This run uses the IHP SG13G2 PDK with a modified .lib file. The gates' delay, capacitance and power values were changed, so the results differ from those of the original IHP SG13G2. The other PDK files (.lef, .gds, wire RC) are unchanged.

`src/rtl/dram_arbiter.sv`:
```
// Shares the DRAM sequencer between the 68000 bus, a DMA master and refresh.
// One request at a time over REQ/DONE; refresh timing and its postponement budget live here.
module dram_arbiter #(
  parameter int REFRESH_INTERVAL = 780,
  parameter int URGENT_LEVEL     = 2,
  parameter int CNT_WIDTH        = 12
) (
  input  logic        CLK,
  input  logic        RST,
  input  logic        CPU_AS,
  input  logic        CPU_CS,
  input  logic        CPU_RW,
  input  logic        CPU_UDS,
  input  logic        CPU_LDS,
  input  logic [22:0] CPU_ADDR,
  output logic        DTACK_CPU,
  input  logic        DMA_REQ,
  input  logic        DMA_RW,
  input  logic [1:0]  DMA_BE,
  input  logic [22:0] DMA_ADDR,
  output logic        DMA_ACK,
  output logic        MEM_REQ,
  output logic        MEM_REFRESH,
  output logic [22:0] MEM_ADDR,
  output logic        MEM_RW,
  output logic        MEM_UDS,
  output logic        MEM_LDS,
  input  logic        MEM_DONE,
  output logic [1:0]  GRANT,
  output logic        REFRESH_OVERRUN
);

  typedef enum logic [2:0] {IDLE, CPU_ACC, CPU_HOLD, DMA_ACC, REF_ACC} state_t;

  localparam logic [1:0] G_NONE = 2'd0;
  localparam logic [1:0] G_CPU  = 2'd1;
  localparam logic [1:0] G_DMA  = 2'd2;
  localparam logic [1:0] G_REF  = 2'd3;
  localparam logic [CNT_WIDTH-1:0] CNT_LAST = CNT_WIDTH'(REFRESH_INTERVAL - 1);
  localparam logic [1:0] URGENT = 2'(URGENT_LEVEL);

  state_t               state;
  logic                 as_q;
  logic                 cs_q;
  logic                 last_cpu;
  logic [CNT_WIDTH-1:0] counter;
  logic [1:0]           pending;
  logic [1:0]           pick;
  logic                 cpu_req;
  logic                 wrap;
  logic                 ref_done;

  assign cpu_req  = ~as_q & ~cs_q;
  assign wrap     = (counter == CNT_LAST);
  assign ref_done = (state == REF_ACC) && MEM_DONE;

  always_ff @(posedge CLK) begin
    if (!RST) begin
      as_q <= 1'b1;
      cs_q <= 1'b1;
    end else begin
      as_q <= CPU_AS;
      cs_q <= CPU_CS;
    end
  end

  // A wrap and a refresh completion on the same edge cancel out.
  always_ff @(posedge CLK) begin
    if (!RST) begin
      counter         <= '0;
      pending         <= 2'd0;
      REFRESH_OVERRUN <= 1'b0;
    end else begin
      counter <= wrap ? '0 : counter + 1'b1;
      if (wrap && pending == 2'd3)
        REFRESH_OVERRUN <= 1'b1;
      if (wrap && !ref_done && pending != 2'd3)
        pending <= pending + 2'd1;
      else if (!wrap && ref_done)
        pending <= pending - 2'd1;
    end
  end

  always_comb begin
    pick = G_NONE;
    if (pending >= URGENT)
      pick = G_REF;
    else if (cpu_req && DMA_REQ)
      pick = last_cpu ? G_DMA : G_CPU;
    else if (cpu_req)
      pick = G_CPU;
    else if (DMA_REQ)
      pick = G_DMA;
    else if (pending != 2'd0)
      pick = G_REF;
  end

  always_ff @(posedge CLK) begin
    if (!RST) begin
      state       <= IDLE;
      last_cpu    <= 1'b0;
      DTACK_CPU   <= 1'b1;
      DMA_ACK     <= 1'b0;
      MEM_REQ     <= 1'b0;
      MEM_REFRESH <= 1'b0;
      MEM_ADDR    <= '0;
      MEM_RW      <= 1'b1;
      MEM_UDS     <= 1'b1;
      MEM_LDS     <= 1'b1;
      GRANT       <= G_NONE;
    end else begin
      DMA_ACK <= 1'b0;
      case (state)
        IDLE: begin
          case (pick)
            G_CPU: begin
              MEM_REQ  <= 1'b1;
              GRANT    <= G_CPU;
              MEM_ADDR <= CPU_ADDR;
              MEM_RW   <= CPU_RW;
              MEM_UDS  <= CPU_UDS;
              MEM_LDS  <= CPU_LDS;
              state    <= CPU_ACC;
            end
            G_DMA: begin
              MEM_REQ  <= 1'b1;
              GRANT    <= G_DMA;
              MEM_ADDR <= DMA_ADDR;
              MEM_RW   <= DMA_RW;
              MEM_UDS  <= ~DMA_BE[1];
              MEM_LDS  <= ~DMA_BE[0];
              state    <= DMA_ACC;
            end
            G_REF: begin
              // Refresh keeps the last address; byte strobes stay inactive.
              MEM_REQ     <= 1'b1;
              MEM_REFRESH <= 1'b1;
              GRANT       <= G_REF;
              MEM_RW      <= 1'b1;
              MEM_UDS     <= 1'b1;
              MEM_LDS     <= 1'b1;
              state       <= REF_ACC;
            end
            default: ;
          endcase
        end
        CPU_ACC: begin
          if (MEM_DONE) begin
            if (as_q) begin
              MEM_REQ  <= 1'b0;
              GRANT    <= G_NONE;
              last_cpu <= 1'b1;
              state    <= IDLE;
            end else begin
              DTACK_CPU <= 1'b0;
              state     <= CPU_HOLD;
            end
          end
        end
        CPU_HOLD: begin
          if (as_q) begin
            DTACK_CPU <= 1'b1;
            MEM_REQ   <= 1'b0;
            GRANT     <= G_NONE;
            last_cpu  <= 1'b1;
            state     <= IDLE;
          end
        end
        DMA_ACC: begin
          if (MEM_DONE) begin
            MEM_REQ  <= 1'b0;
            DMA_ACK  <= 1'b1;
            GRANT    <= G_NONE;
            last_cpu <= 1'b0;
            state    <= IDLE;
          end
        end
        REF_ACC: begin
          if (MEM_DONE) begin
            MEM_REQ     <= 1'b0;
            MEM_REFRESH <= 1'b0;
            GRANT       <= G_NONE;
            state       <= IDLE;
          end
        end
        default: state <= IDLE;
      endcase
    end
  end

endmodule

```
`config.mk`:
```
export PLATFORM = ihp-sg13g2
export DESIGN_NAME = dram_arbiter
export DESIGN_NICKNAME = d
export VERILOG_FILES = /design/src/rtl/dram_arbiter.sv
export SDC_FILE = /design/constraint.sdc
export NUM_CORES = 1
export LEC_CHECK = 0
export BUFFER_PORTS_ARGS = -buffer_cell sg13g2_buf_2
export CORE_MARGIN = 20
export CORE_UTILIZATION = 47
export DETAILED_ROUTE_END_ITERATION = 10
export LIB_FILES = /design/modified/sg13g2_stdcell_typ_1p20V_25C.lib
export PLACE_DENSITY = 0.73
export SLEW_MARGIN = 20
export SYNTH_ARGS = -nofsm -noshare
export SYNTH_HDL_FRONTEND = slang
export SYNTH_SLANG_ARGS = --single-unit
```
`constraint.sdc`:
```
create_clock -name CLK -period 2.1 [get_ports CLK]
set_input_delay 0.105 -clock CLK [delete_from_list [all_inputs] [get_ports CLK]]
set_output_delay 0.105 -clock CLK [all_outputs]
set_load 0.005 [all_outputs]
```
`ihp-sg13g2_excerpts/config.mk`:
```
# Excerpt of ihp-sg13g2/config.mk
# A value set with ?= is a default, which the design's own settings replace.
export DONT_USE_CELLS += \
sg13g2_lgcp_1 \
sg13g2_sighold \
sg13g2_slgcp_1 \
sg13g2_dfrbp_2
export IO_PLACER_V ?= Metal2
export IO_PLACER_H ?= Metal3
export CORE_MARGIN ?= 17.5
export PLACE_DENSITY ?= 0.65
export MIN_ROUTING_LAYER    ?= Metal2
export MAX_ROUTING_LAYER    ?= Metal5
```
`ihp-sg13g2_excerpts/tech.lef`:
```
# Excerpt of ihp-sg13g2/lef/sg13g2_tech.lef
LAYER Metal1
  TYPE ROUTING ;
  DIRECTION HORIZONTAL ;
  PITCH 0.42 ;
  WIDTH 0.16 ;
END Metal1
LAYER Metal2
  TYPE ROUTING ;
  DIRECTION VERTICAL ;
  PITCH 0.48 ;
  WIDTH 0.20 ;
END Metal2
LAYER Metal3
  TYPE ROUTING ;
  DIRECTION HORIZONTAL ;
  PITCH 0.42 ;
  WIDTH 0.20 ;
END Metal3
LAYER Metal4
  TYPE ROUTING ;
  DIRECTION VERTICAL ;
  PITCH 0.48 ;
  WIDTH 0.20 ;
END Metal4
LAYER Metal5
  TYPE ROUTING ;
  DIRECTION HORIZONTAL ;
  PITCH 0.42 ;
  WIDTH 0.20 ;
END Metal5
# Excerpt of ihp-sg13g2/lef/sg13g2_stdcell.lef
SITE CoreSite
  CLASS CORE ;
  SIZE 0.48 BY 3.78 ;
END CoreSite
```
`ihp-sg13g2_excerpts/setRC.tcl`:
```
# Excerpt of ihp-sg13g2/setRC.tcl
# Resistance in kohm and capacitance in pF, per um of wire. Final timing uses extracted values instead.
set_layer_rc -layer Metal2 -resistance 2.53519E-03 -capacitance 1.69121E-04
set_layer_rc -layer Metal3 -resistance 1.54329E-03 -capacitance 1.82832E-04
set_layer_rc -layer Metal4 -resistance 6.31424E-04 -capacitance 1.66454E-04
set_layer_rc -layer Metal5 -resistance 6.84051E-04 -capacitance 8.57431E-05
set_wire_rc -signal -resistance 2.07259E-03 -capacitance 1.73072E-04
set_wire_rc -clock -resistance 2.48603E-03 -capacitance 1.44812E-04
```
`ihp-sg13g2_excerpts/modified/cells.lib`:
```
/* modified .lib: these are not the original PDK's values */
/* An excerpt, not the whole library; the values are the modified ones that the flow read. It holds,
   for a selection of cell families, the type with the most total area after synthesis of run 1. It
   also covers part of the worst setup path after synthesis of run 1. Some of that path's arcs have
   their delay table, with only the index points near the path's slews and loads. Further tables are
   examples, with their first few index points only. Everything else is left out. */
/* /design/modified/sg13g2_stdcell_typ_1p20V_25C.lib (modified) */
library (sg13g2_stdcell_typ_1p20V_25C) {
  delay_model : table_lookup;
  capacitive_load_unit (1,pf);
  leakage_power_unit : "1pW";
  time_unit : "1ns";
  voltage_unit : "1V";
  input_threshold_pct_fall : 50;
  input_threshold_pct_rise : 50;
  nom_voltage : 1.2;
  output_threshold_pct_fall : 50;
  output_threshold_pct_rise : 50;
  slew_lower_threshold_pct_fall : 20;
  slew_lower_threshold_pct_rise : 20;
  slew_upper_threshold_pct_fall : 80;
  slew_upper_threshold_pct_rise : 80;
  power_lut_template (POWER_7x7ds1) {
    variable_1 : input_transition_time;
    variable_2 : total_output_net_capacitance;
  }
  lu_table_template (TIMING_DELAY_7x7ds1) {
    variable_1 : input_net_transition;
    variable_2 : total_output_net_capacitance;
  }
  power_lut_template (passive_POWER_7x1ds1) {
    variable_1 : input_transition_time;
  }
  cell (sg13g2_a21oi_2) {
    area : 14.5152;
    cell_leakage_power : 125.92;
    pin (Y) {
      direction : "output";
      function : "!((A1*A2)+B1)";
      timing () {
        related_pin : "A1";
        timing_sense : negative_unate;
        timing_type : combinational;
        cell_fall (TIMING_DELAY_7x7ds1) {
          index_1 ("0.0186, 0.0966");
          index_2 ("0.001, 0.0468");
          values ( \
            "0.058834, 0.217815", \
            "0.10387, 0.286326" \
          );
        }
      }
      internal_power () {
        related_pin : "B1";
        rise_power (POWER_7x7ds1) {
          index_1 ("0.0186, 0.0966, 0.174");
          index_2 ("0.001, 0.0468");
          values ( \
            "0.00595477, 0.00732469", \
            "0.00593636, 0.00673215", \
            "0.00656502, 0.0064039" \
          );
        }
      }
    }
    pin (A1) {
      direction : "input";
      capacitance : 0.00517361;
    }
    pin (A2) {
      direction : "input";
      capacitance : 0.00541145;
    }
    pin (B1) {
      direction : "input";
      capacitance : 0.0050197;
    }
  }
  cell (sg13g2_and2_1) {
    area : 9.072;
    cell_leakage_power : 93.5748;
    pin (X) {
      direction : "output";
      function : "(A*B)";
      timing () {
        related_pin : "A";
        timing_sense : positive_unate;
        timing_type : combinational;
        cell_rise (TIMING_DELAY_7x7ds1) {
          index_1 ("0.0186, 0.0966, 0.174");
          index_2 ("0.001, 0.0234");
          values ( \
            "0.0629826, 0.128328", \
            "0.0935628, 0.159833", \
            "0.11363, 0.180685" \
          );
        }
      }
    }
    pin (A) {
      direction : "input";
      capacitance : 0.00211032;
    }
    pin (B) {
      direction : "input";
      capacitance : 0.00210498;
    }
  }
  cell (sg13g2_buf_4) {
    area : 14.5152;
    pin (X) {
      direction : "output";
      function : "A";
      timing () {
        related_pin : "A";
        timing_sense : positive_unate;
        timing_type : combinational;
        cell_fall (TIMING_DELAY_7x7ds1) {
          index_1 ("0.0186, 0.0966, 0.174");
          index_2 ("0.001, 0.0936");
          values ( \
            "0.0836758, 0.169706", \
            "0.133792, 0.221174", \
            "0.166863, 0.25704" \
          );
        }
      }
    }
    pin (A) {
      direction : "input";
      capacitance : 0.00303576;
    }
  }
  cell (sg13g2_buf_8) {
    area : 23.5872;
    cell_leakage_power : 415.614;
    pin (X) {
      direction : "output";
      function : "A";
      timing () {
        related_pin : "A";
        timing_sense : positive_unate;
        timing_type : combinational;
        cell_rise (TIMING_DELAY_7x7ds1) {
          index_1 ("0.0186, 0.0966, 0.174");
          index_2 ("0.001, 0.1872");
          values ( \
            "0.0748663, 0.172473", \
            "0.125529, 0.224711", \
            "0.15849, 0.260303" \
          );
        }
      }
    }
    pin (A) {
      direction : "input";
      capacitance : 0.00702394;
    }
  }
  cell (sg13g2_dfrbpq_1) {
    area : 48.9888;
    cell_leakage_power : 347.151;
    pin (Q) {
      direction : "output";
      function : "IQ";
      timing () {
        related_pin : "CLK";
        timing_sense : non_unate;
        timing_type : rising_edge;
        cell_fall (TIMING_DELAY_7x7ds1) {
          index_1 ("0.0186, 0.0966, 0.174");
          index_2 ("0.001, 0.0234, 0.039");
          values ( \
            "0.234513, 0.317859, 0.370471", \
            "0.291679, 0.375217, 0.428037", \
            "0.330109, 0.413603, 0.466365" \
          );
        }
      }
    }
    pin (CLK) {
      direction : "input";
      capacitance : 0.00227114;
      internal_power () {
        rise_power (passive_POWER_7x1ds1) {
          index_1 ("0.0186, 0.0966, 0.174");
          values ( \
            "0.0131457, 0.012686, 0.0127174" \
          );
        }
      }
    }
    pin (D) {
      direction : "input";
      capacitance : 0.00116409;
    }
    pin (RESET_B) {
      direction : "input";
      capacitance : 0.00417106;
    }
    ff (IQ,IQN) {
      clear : "RESET_B'";
      clocked_on : "CLK";
      next_state : "D";
    }
  }
  cell (sg13g2_inv_1) {
    area : 5.4432;
    cell_leakage_power : 73.0837;
    pin (Y) {
      direction : "output";
      function : "!(A)";
      timing () {
        related_pin : "A";
        timing_sense : negative_unate;
        timing_type : combinational;
        cell_rise (TIMING_DELAY_7x7ds1) {
          index_1 ("0.0186, 0.0966, 0.174");
          index_2 ("0.001, 0.0234");
          values ( \
            "0.0281736, 0.116309", \
            "0.0545718, 0.174509", \
            "0.0677592, 0.220611" \
          );
        }
      }
    }
    pin (A) {
      direction : "input";
      capacitance : 0.00278143;
    }
  }
  cell (sg13g2_mux2_1) {
    area : 18.144;
    cell_leakage_power : 160.12;
    pin (X) {
      direction : "output";
      function : "(!S*A0)+(S*A1)";
      timing () {
        related_pin : "A0";
        timing_sense : positive_unate;
        timing_type : combinational;
        cell_rise (TIMING_DELAY_7x7ds1) {
          index_1 ("0.0186, 0.0966");
          index_2 ("0.001, 0.0234, 0.039");
          values ( \
            "0.0832059, 0.157582, 0.204333", \
            "0.120608, 0.195335, 0.242187" \
          );
        }
      }
      internal_power () {
        related_pin : "S";
        rise_power (POWER_7x7ds1) {
          index_1 ("0.0186, 0.0966, 0.174");
          index_2 ("0.001, 0.0234, 0.039");
          values ( \
            "0.0087137, 0.00907908, 0.00910548", \
            "0.00862601, 0.00897286, 0.00902892", \
            "0.00859606, 0.00887494, 0.00893408" \
          );
        }
      }
    }
    pin (A0) {
      direction : "input";
      capacitance : 0.00189077;
    }
    pin (A1) {
      direction : "input";
      capacitance : 0.00196153;
    }
    pin (S) {
      direction : "input";
      capacitance : 0.00343421;
    }
  }
  cell (sg13g2_nand2b_1) {
    area : 9.072;
    cell_leakage_power : 75.8846;
    pin (Y) {
      direction : "output";
      function : "!(!A_N*B)";
      timing () {
        related_pin : "A_N";
        timing_sense : positive_unate;
        timing_type : combinational;
        cell_rise (TIMING_DELAY_7x7ds1) {
          index_1 ("0.0186, 0.0966");
          index_2 ("0.001, 0.0234, 0.039");
          values ( \
            "0.0494854, 0.111685, 0.15303", \
            "0.081169, 0.143911, 0.185433" \
          );
        }
      }
    }
    pin (A_N) {
      direction : "input";
      capacitance : 0.00183859;
    }
    pin (B) {
      direction : "input";
      capacitance : 0.0024808;
    }
  }
  cell (sg13g2_nor2_1) {
    area : 7.2576;
    cell_leakage_power : 56.388;
    pin (Y) {
      direction : "output";
      function : "!(A+B)";
    }
    pin (A) {
      direction : "input";
      capacitance : 0.0022197;
    }
    pin (B) {
      direction : "input";
      capacitance : 0.00213091;
    }
  }
  cell (sg13g2_nor4_2) {
    area : 21.7728;
    pin (Y) {
      direction : "output";
      function : "!(A+B+C+D)";
      timing () {
        related_pin : "C";
        timing_sense : negative_unate;
        timing_type : combinational;
        cell_rise (TIMING_DELAY_7x7ds1) {
          index_1 ("0.0186, 0.0966");
          index_2 ("0.001, 0.0468, 0.078");
          values ( \
            "0.0997237, 0.399492, 0.600533", \
            "0.12553, 0.427966, 0.629616" \
          );
        }
      }
    }
    pin (A) {
      direction : "input";
      capacitance : 0.00420398;
    }
    pin (B) {
      direction : "input";
      capacitance : 0.00417353;
    }
    pin (C) {
      direction : "input";
      capacitance : 0.0041406;
    }
    pin (D) {
      direction : "input";
      capacitance : 0.0040398;
    }
  }
  cell (sg13g2_o21ai_1) {
    area : 9.072;
    cell_leakage_power : 108.91;
    pin (Y) {
      direction : "output";
      function : "!((A1+A2)*B1)";
      timing () {
        related_pin : "A1";
        timing_sense : negative_unate;
        timing_type : combinational;
        cell_rise (TIMING_DELAY_7x7ds1) {
          index_1 ("0.0186, 0.0966");
          index_2 ("0.001, 0.0234, 0.039");
          values ( \
            "0.0949149, 0.31755, 0.469997", \
            "0.135395, 0.363565, 0.516414" \
          );
        }
      }
    }
    pin (A1) {
      direction : "input";
      capacitance : 0.00269724;
    }
    pin (A2) {
      direction : "input";
      capacitance : 0.00267248;
    }
    pin (B1) {
      direction : "input";
      capacitance : 0.0025677;
    }
  }
  cell (sg13g2_or2_1) {
    area : 9.072;
    cell_leakage_power : 93.0649;
    pin (X) {
      direction : "output";
      function : "(A+B)";
      timing () {
        related_pin : "B";
        timing_sense : positive_unate;
        timing_type : combinational;
        cell_fall (TIMING_DELAY_7x7ds1) {
          index_1 ("0.0186, 0.0966");
          index_2 ("0.001, 0.0234");
          values ( \
            "0.0834358, 0.146271", \
            "0.114438, 0.178112" \
          );
        }
      }
    }
    pin (A) {
      direction : "input";
      capacitance : 0.00175281;
    }
    pin (B) {
      direction : "input";
      capacitance : 0.00163096;
    }
  }
  cell (sg13g2_tiehi) {
    area : 7.2576;
    cell_leakage_power : 37.743;
    pin (L_HI) {
      direction : "output";
      function : "1";
    }
  }
  cell (sg13g2_xor2_1) {
    area : 14.5152;
    cell_leakage_power : 175.576;
    pin (X) {
      direction : "output";
      function : "(A^B)";
      timing () {
        related_pin : "A";
        timing_sense : non_unate;
        timing_type : combinational;
        cell_rise (TIMING_DELAY_7x7ds1) {
          index_1 ("0.0186, 0.0966");
          index_2 ("0.001, 0.0234");
          values ( \
            "0.073995, 0.24024", \
            "0.110048, 0.281946" \
          );
        }
      }
    }
    pin (A) {
      direction : "input";
      capacitance : 0.00511329;
    }
    pin (B) {
      direction : "input";
      capacitance : 0.00457069;
    }
  }
}
```
# results with the modified .lib
; ---- Cells and area after synthesis of run 1, for the excerpt's cell types
[synth_cells_by_type]
columns = lib_cell, count, area_um2
row1 = dfrbpq_1, 53, 2596.4
row2 = mux2_1, 24, 435.5
row3 = a21oi_2, 24, 348.4
row4 = nand2b_1, 30, 272.2
row5 = nor2_1, 24, 174.2
row6 = buf_8, 7, 165.1
row7 = o21ai_1, 12, 108.9
row8 = xor2_1, 7, 101.6
row9 = inv_1, 16, 87.1
row10 = or2_1, 5, 45.4
row11 = nor4_2, 2, 43.5
row12 = and2_1, 3, 27.2
row13 = buf_4, 1, 14.5
row14 = tiehi, 1, 7.3
row15 = other types (20), 87, 981.6
row16 = total, 296, 5408.7

; ---- Cell delays on the worst setup path before layout of run 1
; No wires, ideal clock.
[synth_path_start]
path_kind = register to register
launch_clk_at_ns = 0.0000
[synth_arcs]
columns = lib_cell, pins, edges, input_transition_ns, output_load_pF, cell_delay_ns
row1 = dfrbpq_1, CLK to Q, rise to fall, 0.0000, 0.0152, 0.2737
row2 = or2_1, B to X, fall to fall, 0.0839, 0.0029, 0.1148
row3 = buf_4, A to X, fall to fall, 0.0281, 0.0153, 0.1031
row4 = nor4_2, C to Y, fall to rise, 0.0364, 0.0093, 0.1602
row5 = buf_8, A to X, rise to rise, 0.1542, 0.0486, 0.1759
row6 = buf_8, A to X, rise to rise, 0.0576, 0.0298, 0.1154
row7 = nand2b_1, A_N to Y, rise to rise, 0.0402, 0.0051, 0.0697
row8 = a21oi_2, A1 to Y, rise to fall, 0.0391, 0.0012, 0.0713
[synth_capture]
t_arrival_ns = 1.0842
t_required_ns = 1.8714
slack_ns = 0.7873

# results with the modified .lib
==> results of run 1 <==
## synthesized netlist by cell type, types with 4 or more instances
library cell | instances | area, um^2
dfrbpq_1 | 53 | 2600
nand2b_1 | 30 | 272
a21oi_2 | 24 | 348
mux2_1 | 24 | 435
nor2_1 | 24 | 174
nand2_2 | 23 | 250
inv_1 | 16 | 87.1
o21ai_1 | 12 | 109
nand2_1 | 10 | 72.6
a21oi_1 | 9 | 81.6
buf_8 | 7 | 165
xor2_1 | 7 | 102
a221oi_1 | 6 | 87.1
nor2b_1 | 5 | 45.4
nor3_1 | 5 | 45.4
or2_1 | 5 | 45.4
nand3_1 | 4 | 36.3
nand4_1 | 4 | 43.5
xnor2_1 | 4 | 58.1
## cells by family (layout without fill, tap and decap cells)
kind of cell	Yosys count	in the layout
multiplexers	24	24
other	1	53
AO/OA/AOI/OAI	53	53
flip-flops	53	53
XOR/XNOR	11	11
buffers and inverters	31	144
AND/OR/NAND/NOR	123	123
## registers in the layout (all words and copies together) (netlist names), 2 cells and up
| name | count |
|---|---|
| counter | 12 |
| GRANT | 2 |
| pending | 2 |
| MEM_ADDR | 23 |
| state | 3 |
## power by group
part / internal, uW / switching, uW / total (uW)
clock network: 234 / 182 / 416
registers: 1710 / 24.6 / 1730
logic: 201 / 138 / 339
## per-stage QoR
stage | utilization, % | hold WS (ns) | instance area (um^2)
finish | 61.0 | 0.0968 | 6660
global route | 61.0 | 0.0750 | 6660
CTS | 61.0 | 0.0769 | 6660
detailed placement | 59.2 | 0.304 | 6470
global placement | 59.2 | 0.300 | 6470
floorplan | - | 0.217 | 5790
## timing repair
action / in CTS / in global routing
endpoints found under the setup margin: 0 / 0
hold buffers: 2 / 0
hold endpoints to repair: 2 / 0
## layout by cell type, fill, tap and decap left out, drive strengths merged
cell type      n
buf          126
dfrbpq        53
tiehi         53
a21oi         33
nand2         33
nand2b        30
nor2          25
mux2          24
inv           16
o21ai         12
xor2           7
nor3           7
a221oi         6
or2            5
nor2b          5
nand4          4
nand3          4
xnor2          4
nor4           4
and2           3
dlygate4sd3    2
and4           1
or3            1
and3           1
a21o           1
a22oi          1
## layout make-up
cell class                 instances  area share [%]
clock buffer                      12            2.37
timing repair buffer             116            15.4
sequential                        53            39.0
tie                               53            5.77
multi-input combinational        211            36.1
inverter                          16            1.31
## critical path: stages, from the launching register on
cell	delay [ns]
dfrbpq_1	0.35
or2_1	0.18
nor4_2	0.32
buf_2	0.26
buf_1	0.17
nand2b_1	0.10
a21oi_2	0.08
## layer usage
layer,GRT usage (%),up-vias
Metal5,0,-
Metal4,0,0
Metal1,-,1312
Metal2,16.7,974
Metal3,10.2,33
## worst paths after layout
kind | cells after the start | startpoint | endpoint | slack [ns]
setup / recovery | 6 | state[1] | MEM_ADDR[10] | 0.45
hold / removal | 3 | DMA_BE[0] | MEM_LDS | 0.1
setup reg to reg | 6 | state[1] | MEM_ADDR[10] | 0.45
hold reg to reg | 2 | MEM_REQ | MEM_REQ | 0.40
==> metrics.csv, run 1 <==
metric,value,unit
# clock sinks,53,
port bufs,90,
PD cells,373,nW/um^2
area used by multi-input combinational logic,2410,um^2
post-synthesis simple-gate area fraction,21.5,%
endpoints failing setup,0,
cell count after synthesis,296,
total negative setup slack,0,ns
starting density of the core,49.5,%
sequential share of the synthesized area,48.0,%
Final period util,78.8,%
post-synthesis mux area share,8.05,%
run status,completed,
Critical Path AT,1.75,ns
"critical path fanouts, max",8,
final WL,10100,um
routed wire length on Metal3,4420,um
initial DRC count,148,
# IOs,91,
routability-driven placement congestion ratio,0.576,
first-pass GRT wire length,15800,um
Worst-Margin Slew,0.349,ns
register area,2600,um^2
Max VDD drop,2.53,mV
routed vias/inst,5.03,
final worst-path setup slack,0.445,ns
Compound-Gate Fraction of Synth Area,12.0,%
Syn Std Cell Area,5410,um^2
placed cells,447,
clock skew,0.00758,ns
DR DRC count,0,
Antenna Violating Nets Remaining,0,
Yosys warnings,1,
ys flop type,dfrbpq_1,
Metal4 wire length,190,um
Final Max Slew Viols,0,
diodes inserted,0,
Synth Area per Inst,18.3,um^2
Chip Height,147,um
via count,2319,
drt first pass iters,4,
clock buffer count from CTS,9,
Critical Path Start Type,flop,
PostCTS Resize Cnt,0,
Worst setup EP type,flop,
RSZ-0062 raised after global routing,false,
drt wl/cell,22.0,um
Tap Count,0,
Layout fillers,618,
# H-tree levels,3,
clock root cell,buf_4,
post-CTS setup buffers,0,
largest net degree at the start of global routing,9,
Worst-path clk slew,0.07,ns
core area,10900,um^2
GRT Overall Usage,6.53,%
worst path required time,2.20,ns
Die ar.,21700,um^2
worst-skew pair later-pin latency,0.31,ns
Layout area overhead,23.1,%
Pwr Total,2490,uW
P_leak,0.190,uW
Detailed Place HPWL,8380,um
Slew headroom,86.1,%
WL Metal2,5520,um
maxcap violations,0,
Die W,147,um
CTS tree,built,
min-delay worst type,in -> reg,
maximum clock rate,604,MHz
Final Non-Filler Cells,461,
max-fanout violation count,0,
antenna violations before repair,0,
ratio of cells with drive above 1 in the final layout,34.1,%
Overflow after GRT,0,
# rows,27,
endpoints failing hold,0,
xor/xnor share of the synthesized area,2.95,%
highest metal layer with signal wires,Metal4,
main combinational cell family by area after synthesis,simple AND/OR/NAND/NOR gates,
Synth cell types,34,
Tmin final,1.65,ns
Final #Nets,518,
deepest clock path buffer count,2,
pre-CTS setup slack,0.463,ns
vias in the first global route,2491,
#FFs+latches synth,53,
CP Class,reg -> reg,
No activity file was read; power rests on OpenSTA's default activity.
==> run 2: changes to the inputs <==
Settings changed: PLACE_DENSITY 0.73 to 0.76.
Clock period 2.1 ns to 1.5 ns, I/O delays scaled along.
# results with the modified .lib
==> metrics.csv, run 2 (synthesis gave the netlist of run 1 again) <==
metric,value,unit
worst-skew pair later-pin latency,0.31,ns
maxcap violations,0,
clock skew,0.00813,ns
min-delay worst type,in -> reg,
most frequent cells in the layout,"99 x buf_2, 53 x tiehi, 45 x dfrbpq_1",
Critical Path AT,1.56,ns
max-fanout violation count,0,
clock root cell,buf_4,
Overflow after GRT,0,
Critical Path Start Type,flop,
"leading cell type in the layout, fill and taps excluded",buf_2,
Worst setup EP type,flop,
endpoints failing setup,0,
run status,completed,
WL Metal2,6240,um
Tap Count,0,
core area,10900,um^2
"Cell Chain, Critical Path",or2_1 -> nor4_2 -> buf_8 -> buf_8 -> nand2b_1 -> a21oi_2,
critical path's slowest cell,dfrbpq_2,
# rows,27,
P_leak,0.184,uW
largest net degree at the start of global routing,9,
via count,2419,
routability-driven placement congestion ratio,0.562,
Worst-path clk slew,0.07,ns
Die W,147,um
starting density of the core,49.5,%
Chip Height,147,um
PD cells,514,nW/um^2
first-pass GRT wire length,16100,um
# clock sinks,53,
DR DRC count,0,
routed vias/inst,5.06,
post-layout util,64.6,%
top flop regs,"MEM_ADDR: 23 flops, counter: 12 flops, state: 3 flops",
Layout area overhead,30.4,%
CP Class,reg -> reg,
Die ar.,21700,um^2
routed wire length on Metal3,4230,um
RSZ-0062 raised after global routing,true,
ratio of cells with drive above 1 in the final layout,38.1,%
max reg flops,23,
# H-tree levels,3,
Max VDD drop,4.92,mV
maximum clock rate,684,MHz
Slew headroom,87.9,%
max incr delay on CP,0.31,ns
drt wl/cell,22.5,um
GRT Overall Usage,6.70,%
initial DRC count,140,
Final period util,97.5,%
Final #Nets,535,
antenna violations before repair,0,
Antenna Violating Nets Remaining,0,
Largest Register,MEM_ADDR,
Tmin final,1.46,ns
"critical path fanouts, max",6,
CTS tree,built,
Metal4 wire length,296,um
clock buffer count from CTS,9,
# IOs,91,
"Top cell by count, worst path",buf_8,
final WL,10800,um
port bufs,90,
placed cells,457,
deepest clock path buffer count,2,
worst path required time,1.60,ns
Final Non-Filler Cells,478,
vias in the first global route,2533,
endpoints failing hold,0,
drt first pass iters,4,
Final Max Slew Viols,0,
Detailed Place HPWL,8780,um
diodes inserted,0,
Worst-Margin Slew,0.304,ns
-- run 2: area by class of cell --
type | instances | area (um^2)
multi-input cells | 211 | 2420
inverters | 16 | 87.1
tie cells | 53 | 385
repair buffers | 133 | 1400
fillers | 574 | 3870
clock buffers | 12 | 158
flip-flops and latches | 53 | 2610
-- run 2: metal layers --
metal	share of wire (%)	global-route usage, %
Metal5	0	0
Metal4	2.7	0
Metal3	39	10.1
Metal2	58	17.7
-- run 2: final timing paths --
kind / end / depth (start not counted) / startpoint / slack, ns
worst max-delay path: MEM_ADDR[12] / 6 / state[1] / 0.04
worst max register to register: MEM_ADDR[12] / 6 / state[1] / 0.04
worst min register to register: MEM_REQ / 2 / MEM_REQ / 0.40
worst min-delay path: MEM_LDS / 3 / DMA_BE[0] / 0.06
-- run 2: timing repair --
action                                  in CTS  in global routing
hold endpoints to repair                     3                  0
endpoints found under the setup margin      13                 28
hold buffers                                 3                  0
resized for setup                            1                 36
gates cloned                                 0                  0
pin swaps                                    1                  7
setup buffers                                1                  5
-- run 2: through the flow --
stage | area, um^2 | power, uW | setup WS, ns | TNS (ns) | hold WS (ns)
final | 7050 | 3620 | 0.0377 | 0 | 0.0590
after floorplan | 5790 | 2810 | 0.187 | 0 | 0.187
after CTS | 6780 | 3530 | 0.00580 | 0 | 0.0419
after global routing | 7050 | 3730 | -0.0293 | -0.184 | 0.0493
after detailed placement | 6560 | 2950 | -0.0242 | -0.0414 | 0.298
after global placement | 6560 | 2940 | 0.0866 | 0 | 0.302
-- run 2: power by group --
group,internal (uW),switching (uW)
clock,327,268
combinational,388,212
sequential,2390,34.2
-- run 2: critical path, delay by kind of cell, from the launching register on --
family,cells,cell delay [ns]
buffers and inverters,2,0.33
and+or+nand+nor,3,0.51
AOI/OAI and AO/OA,1,0.09
DFF,1,0.31
==> run 3: changes to the inputs <==
Settings changed: SETUP_SLACK_MARGIN set to 0.5.
# results with the modified .lib
==> metrics.csv, run 3 (synthesis gave the netlist of run 1 again) <==
metric,value,unit
# rows,27,
min-delay src,RST,
diodes inserted,0,
total negative setup slack,0,ns
antenna violations before repair,0,
Reg2Reg Depth,7,
Min-Delay Path Depth,3,
CTS tree,built,
drt wl/cell,23.1,um
Worst-path clk slew,0.06,ns
final WL,11600,um
run status,completed,
Die ar.,21700,um^2
r2r setup slk,0.05,ns
first-pass GRT wire length,17100,um
CP top delay family,buffers and inverters,
r2r endpoint,GRANT[1],
Slew headroom,88.0,%
Worst-Margin Slew,0.301,ns
clock root cell,buf_4,
maximum clock rate,692,MHz
max-fanout violation count,0,
PD cells,497,nW/um^2
P_leak,0.173,uW
Critical Path Start Type,flop,
Worst setup EP type,flop,
Overflow after GRT,0,
WL Metal2,6700,um
maxcap violations,0,
Final #Nets,554,
worst path required time,1.61,ns
placed inst area,6550,um^2
post-layout util,69.6,%
# H-tree levels,3,
endpoints failing setup,0,
routed vias/inst,5.07,
starting density of the core,49.5,%
Tmin final,1.45,ns
port bufs,90,
worst-skew pair later-pin latency,0.31,ns
"leading cell type in the layout, fill and taps excluded",buf_2,
FF-to-FF Start,state[1],
Layout area overhead,40.6,%
max incr delay on CP,0.31,ns
GRT Overall Usage,7.03,%
CP Class,reg -> reg,
critical path's slowest cell,dfrbpq_2,
Largest Register,MEM_ADDR,
Detailed Place HPWL,8620,um
max reg flops,23,
deepest clock path buffer count,2,
min-delay worst type,in -> reg,
"critical path fanouts, max",3,
endpoints failing hold,0,
core area,10900,um^2
Metal4 wire length,330,um
Final period util,96.4,%
Tap Count,0,
Fin Hold WS,0.0558,ns
clock buffer count from CTS,9,
Critical Path AT,1.55,ns
via count,2540,
top flop regs,"MEM_ADDR: 23 flops, counter: 12 flops, state: 3 flops",
Final Max Slew Viols,0,
most frequent cells in the layout,"98 x buf_2, 53 x tiehi, 39 x dfrbpq_1",
Die W,147,um
Max VDD drop,9.05,mV
ratio of cells with drive above 1 in the final layout,43.9,%
# IOs,91,
hold worst-path end,state[0],
largest net degree at the start of global routing,9,
routability-driven placement congestion ratio,0.554,
RSZ-0062 raised after global routing,true,
Finished Cell Area,7610,um^2
Chip Height,147,um
"Top cell by count, worst path",nor2b_1,
# clock sinks,53,
initial DRC count,133,
area used by multi-input combinational logic,2520,um^2
register area,2620,um^2
Pwr Total,3780,uW
vias in the first global route,2628,
routed wire length on Metal3,4520,um
DR DRC count,0,
"Cell Chain, Critical Path",buf_1 -> nor2b_1 -> nor2b_1 -> a221oi_1 -> buf_2 -> nand2_2 -> o21ai_1,
drt first pass iters,4,
Antenna Violating Nets Remaining,0,
Layout fillers,513,
clock skew,0.00511,ns
Buf/Inv on CP,2,
## run 3: cell types whose count changed in the layout (fill, tap and decap cells not counted), moves of 4 or more
cell / before / now
nor2_2: 1 / 11
buf_1: 22 / 35
a21oi_1: 9 / 4
a21oi_2: 24 / 29
buf_16: 2 / 6
dfrbpq_1: 45 / 39
nand2_1: 9 / 5
nand2_2: 24 / 28
nor2_1: 24 / 14
dfrbpq_2: 8 / 14
buf_8: 9 / 17
## run 3: worst max-delay path by stage
| stage | startpoint | endpoint | slack [ns] | cells past startpoint |
|---|---|---|---|---|
| 2_1_floorplan | state[1] | MEM_ADDR[20] | 0.19 | 7 |
| 3_3_place_gp | state[1] | MEM_ADDR[14] | 0.05 | 6 |
| 3_5_place_dp | state[1] | MEM_ADDR[13] | 0.008 | 6 |
| 4_1_cts | pending[1] | MEM_ADDR[2] | 0.12 | 6 |
| 5_1_grt | state[1] | GRANT[0] | -0.008 | 7 |
| 6_report | state[1] | GRANT[1] | 0.05 | 7 |
## run 3: tightest hold or removal path: cells and delay by family
| family | cells | cell delay, ns |
|---|---|---|
| AOI/OAI and AO/OA | 1 | 0.08 |
| buffers and inverters | 2 | 0.17 |
## run 3: layer usage
metal   vias up  part of all wire (%)  GRT usage (%)
Metal1     1391                     -              -
Metal2     1090                    58           19.0
Metal3       57                    39           10.2
Metal4        2                   2.8         0.0214
Metal5        -                  0.32              0
## run 3: where the power goes
group / total [uW] / switching [uW] / internal, uW
Combinational: 718 / 234 / 484
Clock: 636 / 271 / 365
Sequential: 2430 / 34.0 / 2390
## run 3: what timing repair did
action | CTS | global route
hold endpoints to repair | 3 | 0
hold buffers | 3 | 0
setup buffers | 14 | 15
endpoints found under the setup margin | 48 | 48
pin swaps | 11 | 18
gates cloned | 0 | 0
resized for setup | 52 | 31
## run 3: stage by stage
step / setup WS [ns] / cells
floorplan: 0.192 / 348
global placement: 0.0517 / 453
detailed placement: 0.00778 / 453
CTS: 0.121 / 486
global route: -0.00754 / 501
finish: 0.0544 / 501
## run 3: final cells by class
| type | instances | share of cell area, % |
|---|---|---|
| clock buffer | 16 | 2.46 |
| inverter | 16 | 1.15 |
| multi-input combinational | 211 | 33.1 |
| sequential | 53 | 34.5 |
| tie | 53 | 5.06 |
| timing repair buffer | 152 | 23.8 |
